[src/rtl/manchester_pkg.sv]
// Constants and state encoding for the Manchester framing path, used by
// both the transmit-side inserter and the receive-side deframer.
package manchester_pkg;

  localparam logic [7:0] PREAMBLE_PATTERN = 8'hAA;
  localparam logic [7:0] START_WORD       = 8'hD5;
  localparam logic [2:0] PRE_CNT_MAX      = 3'd7;

  typedef enum logic [1:0] {
    ST_HUNT     = 2'd0,
    ST_PREAMBLE = 2'd1,
    ST_DATA     = 2'd2,
    ST_DISCARD  = 2'd3
  } state_t;

  function automatic logic [2:0] pre_cnt_inc(input logic [2:0] cnt);
    return (cnt == PRE_CNT_MAX) ? PRE_CNT_MAX : cnt + 3'd1;
  endfunction

endpackage

[src/rtl/axis_out_reg.sv]
// Single-stage AXI-Stream register slice; a load on the same edge as a
// downstream take replaces the held beat with no bubble.
module axis_out_reg #(
  parameter int unsigned DATA_WIDTH = 8
) (
  input  logic                  aclk,
  input  logic                  aresetn,
  input  logic [DATA_WIDTH-1:0] s_data,
  input  logic                  s_last,
  input  logic                  s_valid,
  output logic                  s_ready,
  output logic [DATA_WIDTH-1:0] m_data,
  output logic                  m_last,
  output logic                  m_valid,
  input  logic                  m_ready
);

  assign s_ready = !m_valid || m_ready;

  always_ff @(posedge aclk) begin
    if (!aresetn) begin
      m_valid <= 1'b0;
      m_data  <= '0;
      m_last  <= 1'b0;
    end else if (s_valid && s_ready) begin
      m_valid <= 1'b1;
      m_data  <= s_data;
      m_last  <= s_last;
    end else if (m_ready) begin
      m_valid <= 1'b0;
    end
  end

endmodule

[src/rtl/manchester_deframer.sv]
// Hunts for the 0xAA preamble and 0xD5 start word in the decoded byte
// stream and forwards only the payload as AXI-Stream frames with tlast.
module manchester_deframer
  import manchester_pkg::*;
#(
  parameter int unsigned DATA_WIDTH    = 8,
  parameter int unsigned MIN_PREAMBLE  = 2,
  parameter int unsigned MAX_FRAME_LEN = 256
) (
  input  logic                  aclk,
  input  logic                  aresetn,
  input  logic [DATA_WIDTH-1:0] s_axis_tdata,
  input  logic                  s_axis_tvalid,
  output logic                  s_axis_tready,
  input  logic                  s_axis_tlast,
  output logic [DATA_WIDTH-1:0] m_axis_tdata,
  output logic                  m_axis_tvalid,
  input  logic                  m_axis_tready,
  output logic                  m_axis_tlast,
  output logic                  sync_err,
  output logic                  trunc_err,
  output logic [15:0]           frame_cnt
);

  localparam logic [2:0]  MIN_PRE = 3'(MIN_PREAMBLE);
  localparam logic [15:0] MAX_LEN = 16'(MAX_FRAME_LEN);

  state_t      state;
  logic [2:0]  pre_cnt;
  logic [15:0] len;
  logic [15:0] len_inc;
  logic        out_ready;
  logic        accept;
  logic        load;
  logic        hit_max;
  logic        is_pre;
  logic        is_start;

  // Ready is held low throughout reset, independent of the state register.
  always_comb begin
    s_axis_tready = 1'b0;
    if (aresetn) begin
      s_axis_tready = (state == ST_DATA) ? out_ready : 1'b1;
    end
  end

  assign accept   = s_axis_tvalid && s_axis_tready;
  assign load     = accept && (state == ST_DATA);
  assign len_inc  = len + 16'd1;
  assign hit_max  = (len_inc == MAX_LEN);
  assign is_pre   = (s_axis_tdata == PREAMBLE_PATTERN);
  assign is_start = (s_axis_tdata == START_WORD);

  always_ff @(posedge aclk) begin
    if (!aresetn) begin
      state     <= ST_HUNT;
      pre_cnt   <= '0;
      len       <= '0;
      sync_err  <= 1'b0;
      trunc_err <= 1'b0;
      frame_cnt <= '0;
    end else begin
      sync_err  <= 1'b0;
      trunc_err <= 1'b0;
      if (accept) begin
        case (state)
          ST_HUNT: begin
            if (is_pre && !s_axis_tlast) begin
              state   <= ST_PREAMBLE;
              pre_cnt <= 3'd1;
            end
          end
          ST_PREAMBLE: begin
            if (is_pre && !s_axis_tlast) begin
              pre_cnt <= pre_cnt_inc(pre_cnt);
            end else if (is_start && !s_axis_tlast && pre_cnt >= MIN_PRE) begin
              state   <= ST_DATA;
              len     <= '0;
              pre_cnt <= '0;
            end else begin
              sync_err <= 1'b1;
              state    <= ST_HUNT;
              pre_cnt  <= '0;
            end
          end
          ST_DATA: begin
            len <= len_inc;
            if (s_axis_tlast) begin
              frame_cnt <= frame_cnt + 16'd1;
              state     <= ST_HUNT;
              len       <= '0;
            end else if (hit_max) begin
              frame_cnt <= frame_cnt + 16'd1;
              trunc_err <= 1'b1;
              state     <= ST_DISCARD;
              len       <= '0;
            end
          end
          ST_DISCARD: begin
            if (s_axis_tlast) begin
              state <= ST_HUNT;
            end
          end
          default: state <= ST_HUNT;
        endcase
      end
    end
  end

  axis_out_reg #(
    .DATA_WIDTH(DATA_WIDTH)
  ) u_out (
    .aclk    (aclk),
    .aresetn (aresetn),
    .s_data  (s_axis_tdata),
    .s_last  (s_axis_tlast || hit_max),
    .s_valid (load),
    .s_ready (out_ready),
    .m_data  (m_axis_tdata),
    .m_last  (m_axis_tlast),
    .m_valid (m_axis_tvalid),
    .m_ready (m_axis_tready)
  );

endmodule
[config.mk]
export PLATFORM = asap7
export DESIGN_NAME = manchester_deframer
export DESIGN_NICKNAME = d
export VERILOG_FILES = /design/src/rtl/manchester_pkg.sv /design/src/rtl/axis_out_reg.sv /design/src/rtl/manchester_deframer.sv
export SDC_FILE = /design/constraint.sdc
export NUM_CORES = 1
export LEC_CHECK = 0
export BUFFER_PORTS_ARGS = -buffer_cell BUFx4_ASAP7_75t_R
export CORE_ASPECT_RATIO = 0.8
export CORE_UTILIZATION = 59
export CORNER = TC
export CTS_BUF_LIST = BUFx2_ASAP7_75t_R
export DETAILED_ROUTE_END_ITERATION = 7
export PLACE_DENSITY = 0.83
export SETUP_SLACK_MARGIN = 40.0
export SYNTH_ARGS = -nofsm -noshare
export SYNTH_HDL_FRONTEND = slang
export SYNTH_SLANG_ARGS = --single-unit
[constraint.sdc]
# times in ps, capacitances in fF
create_clock -name aclk -period 430 [get_ports aclk]
set_input_delay 107.5 -clock aclk [delete_from_list [all_inputs] [get_ports aclk]]
set_output_delay 107.5 -clock aclk [all_outputs]
set_load 10 [all_outputs]
==> results of run 1 <==
[cell usage after synthesis]
cell type | instances | area share [%]
AND2x2 | 17 | 3.9
AND3x1 | 16 | 3.6
AND4x1 | 8 | 2.1
AND5x1 | 3 | 0.91
AO21x1 | 10 | 2.3
AO21x2 | 1 | 0.27
AOI211x1 | 4 | 1.8
AOI21x1 | 5 | 1.5
AOI221x1 | 1 | 0.53
AOI22x1 | 1 | 0.38
BUFx2 | 12 | 2.3
BUFx6f | 1 | 0.38
DFFHQNx1 | 49 | 37
INVx1 | 47 | 5.3
NAND2x1 | 12 | 2.7
NAND3x1 | 1 | 0.42
NOR2x1 | 15 | 3.4
NOR2x2 | 2 | 0.76
NOR3x1 | 1 | 0.42
OA211x2 | 19 | 5.8
OA21x2 | 17 | 4.5
OAI21x1 | 9 | 2.7
OR2x2 | 9 | 2.0
OR3x1 | 23 | 5.2
OR4x1 | 16 | 4.2
OR5x1 | 2 | 0.61
XNOR2x2 | 8 | 3.3
XOR2x2 | 3 | 1.3
[power groups by stage]
stage                     Clock, mW  Combinational (mW)  Sequential, mW
after floorplan                   0             0.00629           0.140
after global placement            0              0.0107           0.140
after detailed placement          0              0.0108           0.140
after CTS                    0.0597              0.0108           0.133
after global routing         0.0629              0.0113           0.133
final                        0.0593              0.0108           0.133
[per-layer routing]
layer  routed length [um]  track usage, %  vias to the layer above
M7                      0               0                        -
M6                      0               0                        0
M5                     24            2.78                        0
M4                     60            2.76                       29
M3                    317            15.0                      155
M2                    287            20.4                     1531
M1                      -               -                     1160
[final timing paths]
| path | depth (start not counted) | to | slack (ps) | startpoint |
|---|---|---|---|---|
| setup / recovery | 8 | frame_cnt[15] | 50 | len[11] |
| hold reg to reg | 1 | pre_cnt[1] | 61 | pre_cnt[2] |
| setup reg to reg | 8 | frame_cnt[15] | 50 | len[11] |
| hold / removal | 1 | pre_cnt[1] | 61 | pre_cnt[2] |
[metrics by stage]
step	std cells	instance area (um2)	util (%)	power, mW
floorplan	312	38.4	-	0.146
global placement	397	43.6	69.2	0.150
detailed placement	397	43.6	69.2	0.151
CTS	405	44.1	70.1	0.204
global route	409	44.5	70.7	0.208
finish	409	44.5	70.7	0.204
[layout by cell type, fill, tap and decap left out, drive strengths merged]
cell | synthesis | routed
OR4 | 16 | 16
OA21 | 17 | 17
OAI21 | 9 | 9
NOR3 | 1 | 1
INV | 47 | 49
AND3 | 16 | 16
AND4 | 8 | 8
NAND2 | 12 | 12
AOI211 | 4 | 4
OR5 | 2 | 2
OR3 | 23 | 23
XOR2 | 3 | 3
AND5 | 3 | 3
AOI21 | 5 | 5
XNOR2 | 8 | 8
NOR2 | 17 | 17
OA211 | 19 | 19
AND2 | 17 | 17
BUF | 13 | 56
NAND3 | 1 | 1
AOI221 | 1 | 1
AOI22 | 1 | 1
OR2 | 9 | 9
DFFHQN | 49 | 49
AO21 | 11 | 11
[cells by family after synthesis]
| family | synth area share [%] |
|---|---|
| AOI/OAI and AO/OA | 19.8 |
| buffers and inverters | 8.00 |
| DFF | 37.2 |
| xor gates and xnor gates | 4.59 |
| and+or+nand+nor | 30.4 |
[registers in the layout (all words and copies together) (netlist names)]
name	count
pre_cnt	3
trunc_err	1
len	16
frame_cnt	16
sync_err	1
u_out.m_data	8
u_out.m_valid	1
state	2
u_out.m_last	1
[area by class of cell]
class / count / area [um2] / area share [%]
Clock buffer: 6 / 0.437 / 0.983
Clock inverter: 2 / 0.131 / 0.295
Inverter: 47 / 2.06 / 4.62
Multi-Input combinational cell: 203 / 21.1 / 47.4
Sequential cell: 49 / 14.3 / 32.2
Tap cell: 52 / 1.52 / 3.41
Timing Repair Buffer: 50 / 4.97 / 11.2
[repair_timing]
item / in CTS / in global routing
endpoints found under the setup margin: 0 / 1
hold buffers: 0 / 0
endpoints found under the hold margin: 0 / 0
setup buffers: 0 / 4
resized for setup: 0 / 1
==> summary.txt, run 1 <==
Final layout
  – Fillers: 350
  – Nets@finish: 369
  – Layout cell share with drive strength beyond 1: 37.8%
  – Antenna Cells: 0
  – P&R area growth vs syn: 15.7%

Route
  – Vias/cell: 7.03
  – Final antenna-violating net count: 0
  – DRC violations left: 0
  – DR WL/cell: 1.68 um
  – Drt total wl: 689 um
  – Via count: 2875
  – First-pass DRT Iterations: 4
  – Drt initial violations: 78

Power and ir drop
  – Pint: 154 uW
  – Flop pwr share: 65.5%
  – Worst IR Drop VDD: 0.00144 V
  – Pleak: 46.2 nW
  – P_sw: 49.9 uW
  – Sw frac: 24.5%
  – P per Cell Area: 4580 nW/um2
  – Comb pwr share: 5.3%
  – Clock power share: 29.1%

Timing
  – RSZ-0062 raised after global routing: no
  – Worst Clk Skew: 6.57 ps
  – Fin. max-slew vios: 0
  – Slew margin rel.: 67.9%
  – Measured slew at the worst slew-check pin: 103 ps
  – Final setup viols: 0
  – Tcrit/Tclk final: 88.5%
  – Hold Slack: 60.6 ps
  – Min Tclk post-route: 380 ps
  – Fmax achieved: 2.63 GHz
  – Final hold violations: 0
  – Final WS setup: 49.6 ps
  – Setup TNS: 0 ps

Logic synthesis
  – Seq cells post-synth: 49
  – Synth warn: 1
  – Mean Syn Cell Area: 0.123 um2
  – Post-synthesis instance total: 312
  – Post-Syn Area: 38.4 um2
  – Seq/Total Area, Yosys: 37.2%
  – Syn_nets: 325
  – Synth cell types: 28

Floorplan
  – Initial Utilization: 61.1%
  – Row count: 26
  – Die area: 102 um2
  – Die height: 9.22 um
  – Num ports: 42
  – Die width: 11.0 um
  – CORE AREA: 62.9 um2

Setup path
  – Crit start category: flip-flop
  – Crit path largest cell delay: 77 ps
  – CP Buf/Inv Count: 1
  – Crit path required time: 475 ps
  – Kind of critical path: reg2reg
  – Top cell family by delay on the critical path: simple AND/OR/NAND/NOR gates
  – Crit path max fanout: 12
  – Crit. End Element: flip-flop
  – Max stage delay cell, worst path: DFFHQNx2
  – Cells along the critical path: OR4x1 > OR5x1 > OR3x1 > AOI221x1 > BUFx3 > OA21x2 > AND5x1 > AO21x2
  – Data arrival, critical path: 426 ps

Flow run
  – Maxcap violations: 0

GRT
  – Vias in the first global route: 2682
  – Largest net degree at the start of global routing: 40
  – First-pass GRT wire length: 1.15 mm
  – Gr ovfl total: 0
  – Total global-route track usage: 8.36%

Placement
  – HPWL after detailed placement: 517 um
  – Port Buffer Count: 41
  – RePlAce Congestion: 0.585
  – Worst slack, placed: 51.1 ps

Status
  – Status: finished clean

Clocking
  – TritonCTS clock tree: built
  – Clk Latency, worst-skew pair: 58 ps
  – Max Buffers Root-to-Sink: 2
  – Clock slew at reported path FFs: 45 ps
  – Clock Sinks: 49
  – H-tree levels: 2
  – Number of buffers created by CTS: 5
  – Clk root buf: BUFx2

Hold path
  – Min-Delay Path Class: reg2reg
No activity file was read; power rests on OpenSTA's default activity.
==> run 2, diff against run 1 <==
- CORE_ASPECT_RATIO: 0.8 -> 0.6
==> run 2 against run 1 <==
Effect of this change:
- utilization is 1.5 points higher
- clock skew is 0.52 ps lower
- clock power is 4.4% lower
- clock-buffer cell count is 1 lower
- critical path type is now reg2out
- largest power group unchanged
- register-to-register slack better by 18 ps
- sequential share of layout area hardly changed
- worst setup slack better by 14 ps
- cell area hardly changed
- cell count is 1.5% lower
==> summary.txt, run 2 (synthesized netlist as in run 1, its figures left out) <==
Setup path
  – Crit. End Element: output pin
  – Data arrival, critical path: 259 ps (-167 ps)
  – Reg-to-reg slack, setup: 68 ps (+18 ps)
  – Kind of critical path: reg2out
  – Crit path largest cell delay: 80 ps (+3 ps)
  – Crit path max fanout: 7 (-5)
  – RR Endpoint: frame_cnt[15]
  – Crit start category: flip-flop
  – Crit path required time: 323 ps (-153 ps)
  – Max stage delay cell, worst path: DFFHQNx1
  – Critical R2R Launch: len[13]
  – Reg2Reg Depth: 8 (unchanged)
  – Cells along the critical path: INVx1 > AND3x1 > NOR2x1 > BUFx4

Floorplan
  – Die height: 8.25 um (-10%)
  – Row count: 22 (-15%)
  – Initial Utilization: 62.4% (+1.3 points)
  – Num ports: 42 (unchanged)
  – CORE AREA: 61.6 um2 (-2.1%)
  – Die width: 12.4 um (+13%)
  – Die area: 102 um2 (+0.85%)

Timing
  – RSZ-0062 raised after global routing: no
  – Tcrit/Tclk final: 85.3% (-3.2 points)
  – Slew margin rel.: 67.0% (-0.86 points)
  – Final setup viols: 0 (unchanged)
  – Fmax achieved: 2.73 GHz (+3.7%)
  – Final WS setup: 63.2 ps (+13.7 ps)
  – Measured slew at the worst slew-check pin: 106 ps (+2.76 ps)
  – Final hold violations: 0 (unchanged)
  – Setup TNS: 0 ps (unchanged)
  – Worst Clk Skew: 6.05 ps (-0.516 ps)
  – Min Tclk post-route: 367 ps (-13.7 ps)
  – Fin. max-slew vios: 0 (unchanged)

Hold path
  – Min-delay src: pre_cnt[2]
  – Cell count of the worst hold path: 1 (unchanged)
  – Min-Delay Path Class: reg2reg
  – Hold EP: pre_cnt[1]

Power and ir drop
  – Pleak: 46.7 nW (+1.1%)
  – Worst IR Drop VDD: 0.00239 V (+66%)
  – Post-layout power: 201 uW (-1.3%)
  – P per Cell Area: 4520 nW/um2 (-1.2%)

Final layout
  – Fin cells: 403 (-1.5%)
  – Fillers: 346 (-1.1%)
  – Commonest non-fill, non-tap cell in the layout: DFFHQNx1
  – Nets@finish: 371 (+0.54%)
  – Layout cell share with drive strength beyond 1: 37.9% (+0.068 points)
  – Antenna Cells: 0 (unchanged)
  – P&R area growth vs syn: 15.6% (about the same)
  – Commonest non-fill, non-tap cells in the layout: DFFHQNx1 (49), INVx1 (47), BUFx4 (41), OR3x1 (23), OA211x2 (19)
  – Biggest regs: frame_cnt: 16 flops, len: 16 flops, u_out.m_data: 8 flops

GRT
  – Vias in the first global route: 2570 (-4.2%)
  – Largest net degree at the start of global routing: 40 (unchanged)
  – Gr ovfl total: 0 (unchanged)
  – First-pass GRT wire length: 1.15 mm (+0.17%)
  – Total global-route track usage: 8.53% (+0.18 points)

Clocking
  – Hold buffers post-CTS: 0 (unchanged)
  – Clock Sinks: 49 (unchanged)
  – TritonCTS clock tree: built
  – Clock slew at reported path FFs: 44 ps (about the same)
  – Number of buffers created by CTS: 5 (unchanged)
  – Max Buffers Root-to-Sink: 2 (unchanged)
  – H-tree levels: 2 (unchanged)
  – Clk Latency, worst-skew pair: 57 ps (about the same)
  – Clk root buf: BUFx2

Placement
  – Worst slack, placed: 45.2 ps (-5.86 ps)
  – Port Buffer Count: 41 (unchanged)
  – HPWL after detailed placement: 518 um (+0.14%)
  – Post-placement cell count: 393 (-1.0%)
  – RePlAce Congestion: 0.559 (-4.4%)

Route
  – DRC violations left: 0 (unchanged)
  – Via count: 2803 (-2.5%)
  – DR WL/cell: 1.71 um (+1.3%)
  – Final antenna-violating net count: 0 (unchanged)
  – First-pass DRT Iterations: 3 (-1)
  – Drt total wl: 688 um (-0.15%)
  – Vias/cell: 6.96 (-1.1%)
  – Drt initial violations: 69 (-12%)

Flow run
  – Maxcap violations: 0 (unchanged)

Status
  – Status: finished clean
## run 2: worst max path at each step
stage             startpoint       endpoint  slack, ps  cells after the start
2_1_floorplan         len[7]  frame_cnt[15]         71                      8
3_3_place_gp   m_axis_tready        len[14]         51                      7
3_5_place_dp   m_axis_tready        len[14]         45                      7
4_1_cts             state[1]  s_axis_tready         62                      4
5_1_grt             state[1]  s_axis_tready         52                      4
6_report            state[1]  s_axis_tready         63                      4
## run 2: cell type report
type	count	area, um2	area share, %
Clock buffer	5	0.365	0.820
Clock inverter	3	0.175	0.394
Inverter	47	2.06	4.63
Timing Repair Buffer	52	5.21	11.7
Tap cell	44	1.28	2.89
Sequential cell	49	14.3	32.2
Multi-Input combinational cell	203	21.1	47.4
## run 2: what timing repair did
action                                  4_1_cts  5_1_grt
endpoints found under the hold margin         0        0
setup buffers                                 2        0
endpoints found under the setup margin        1        0
resized for setup                             0        0
## run 2: worst max-delay path, delay by kind of cell (launching register included)
family,cells,cell delay [ps]
buffers and inverters,2,70
DFF,1,80
and+or+nand+nor,2,52
## run 2: per-stage QoR
step / cell area, um2 / hold slack [ps] / utilization, %
global route: 44.4 / 63.7 / 72.2
CTS: 44.4 / 61.3 / 72.2
floorplan: 38.4 / 59.3 / -
detailed placement: 43.7 / 61.6 / 70.9
finish: 44.4 / 60.3 / 72.2
global placement: 43.7 / 61.1 / 70.9
## run 2: layer usage
layer	GRT usage (%)	share of wire, %	vias to the layer above	routed length, um
M3	14.5	42	147	292
M4	3.68	9.9	23	68
M7	0	0	-	0
M2	22.3	45	1469	311
M6	0	0	0	0
M5	1.42	2.2	0	15
M1	-	-	1164	-
## run 2: report_power, final
group          total, mW  internal (mW)  switching, mW
sequential         0.133          0.133     0.00000572
clock             0.0567         0.0138         0.0429
combinational     0.0108        0.00440        0.00640
total              0.201          0.152         0.0493
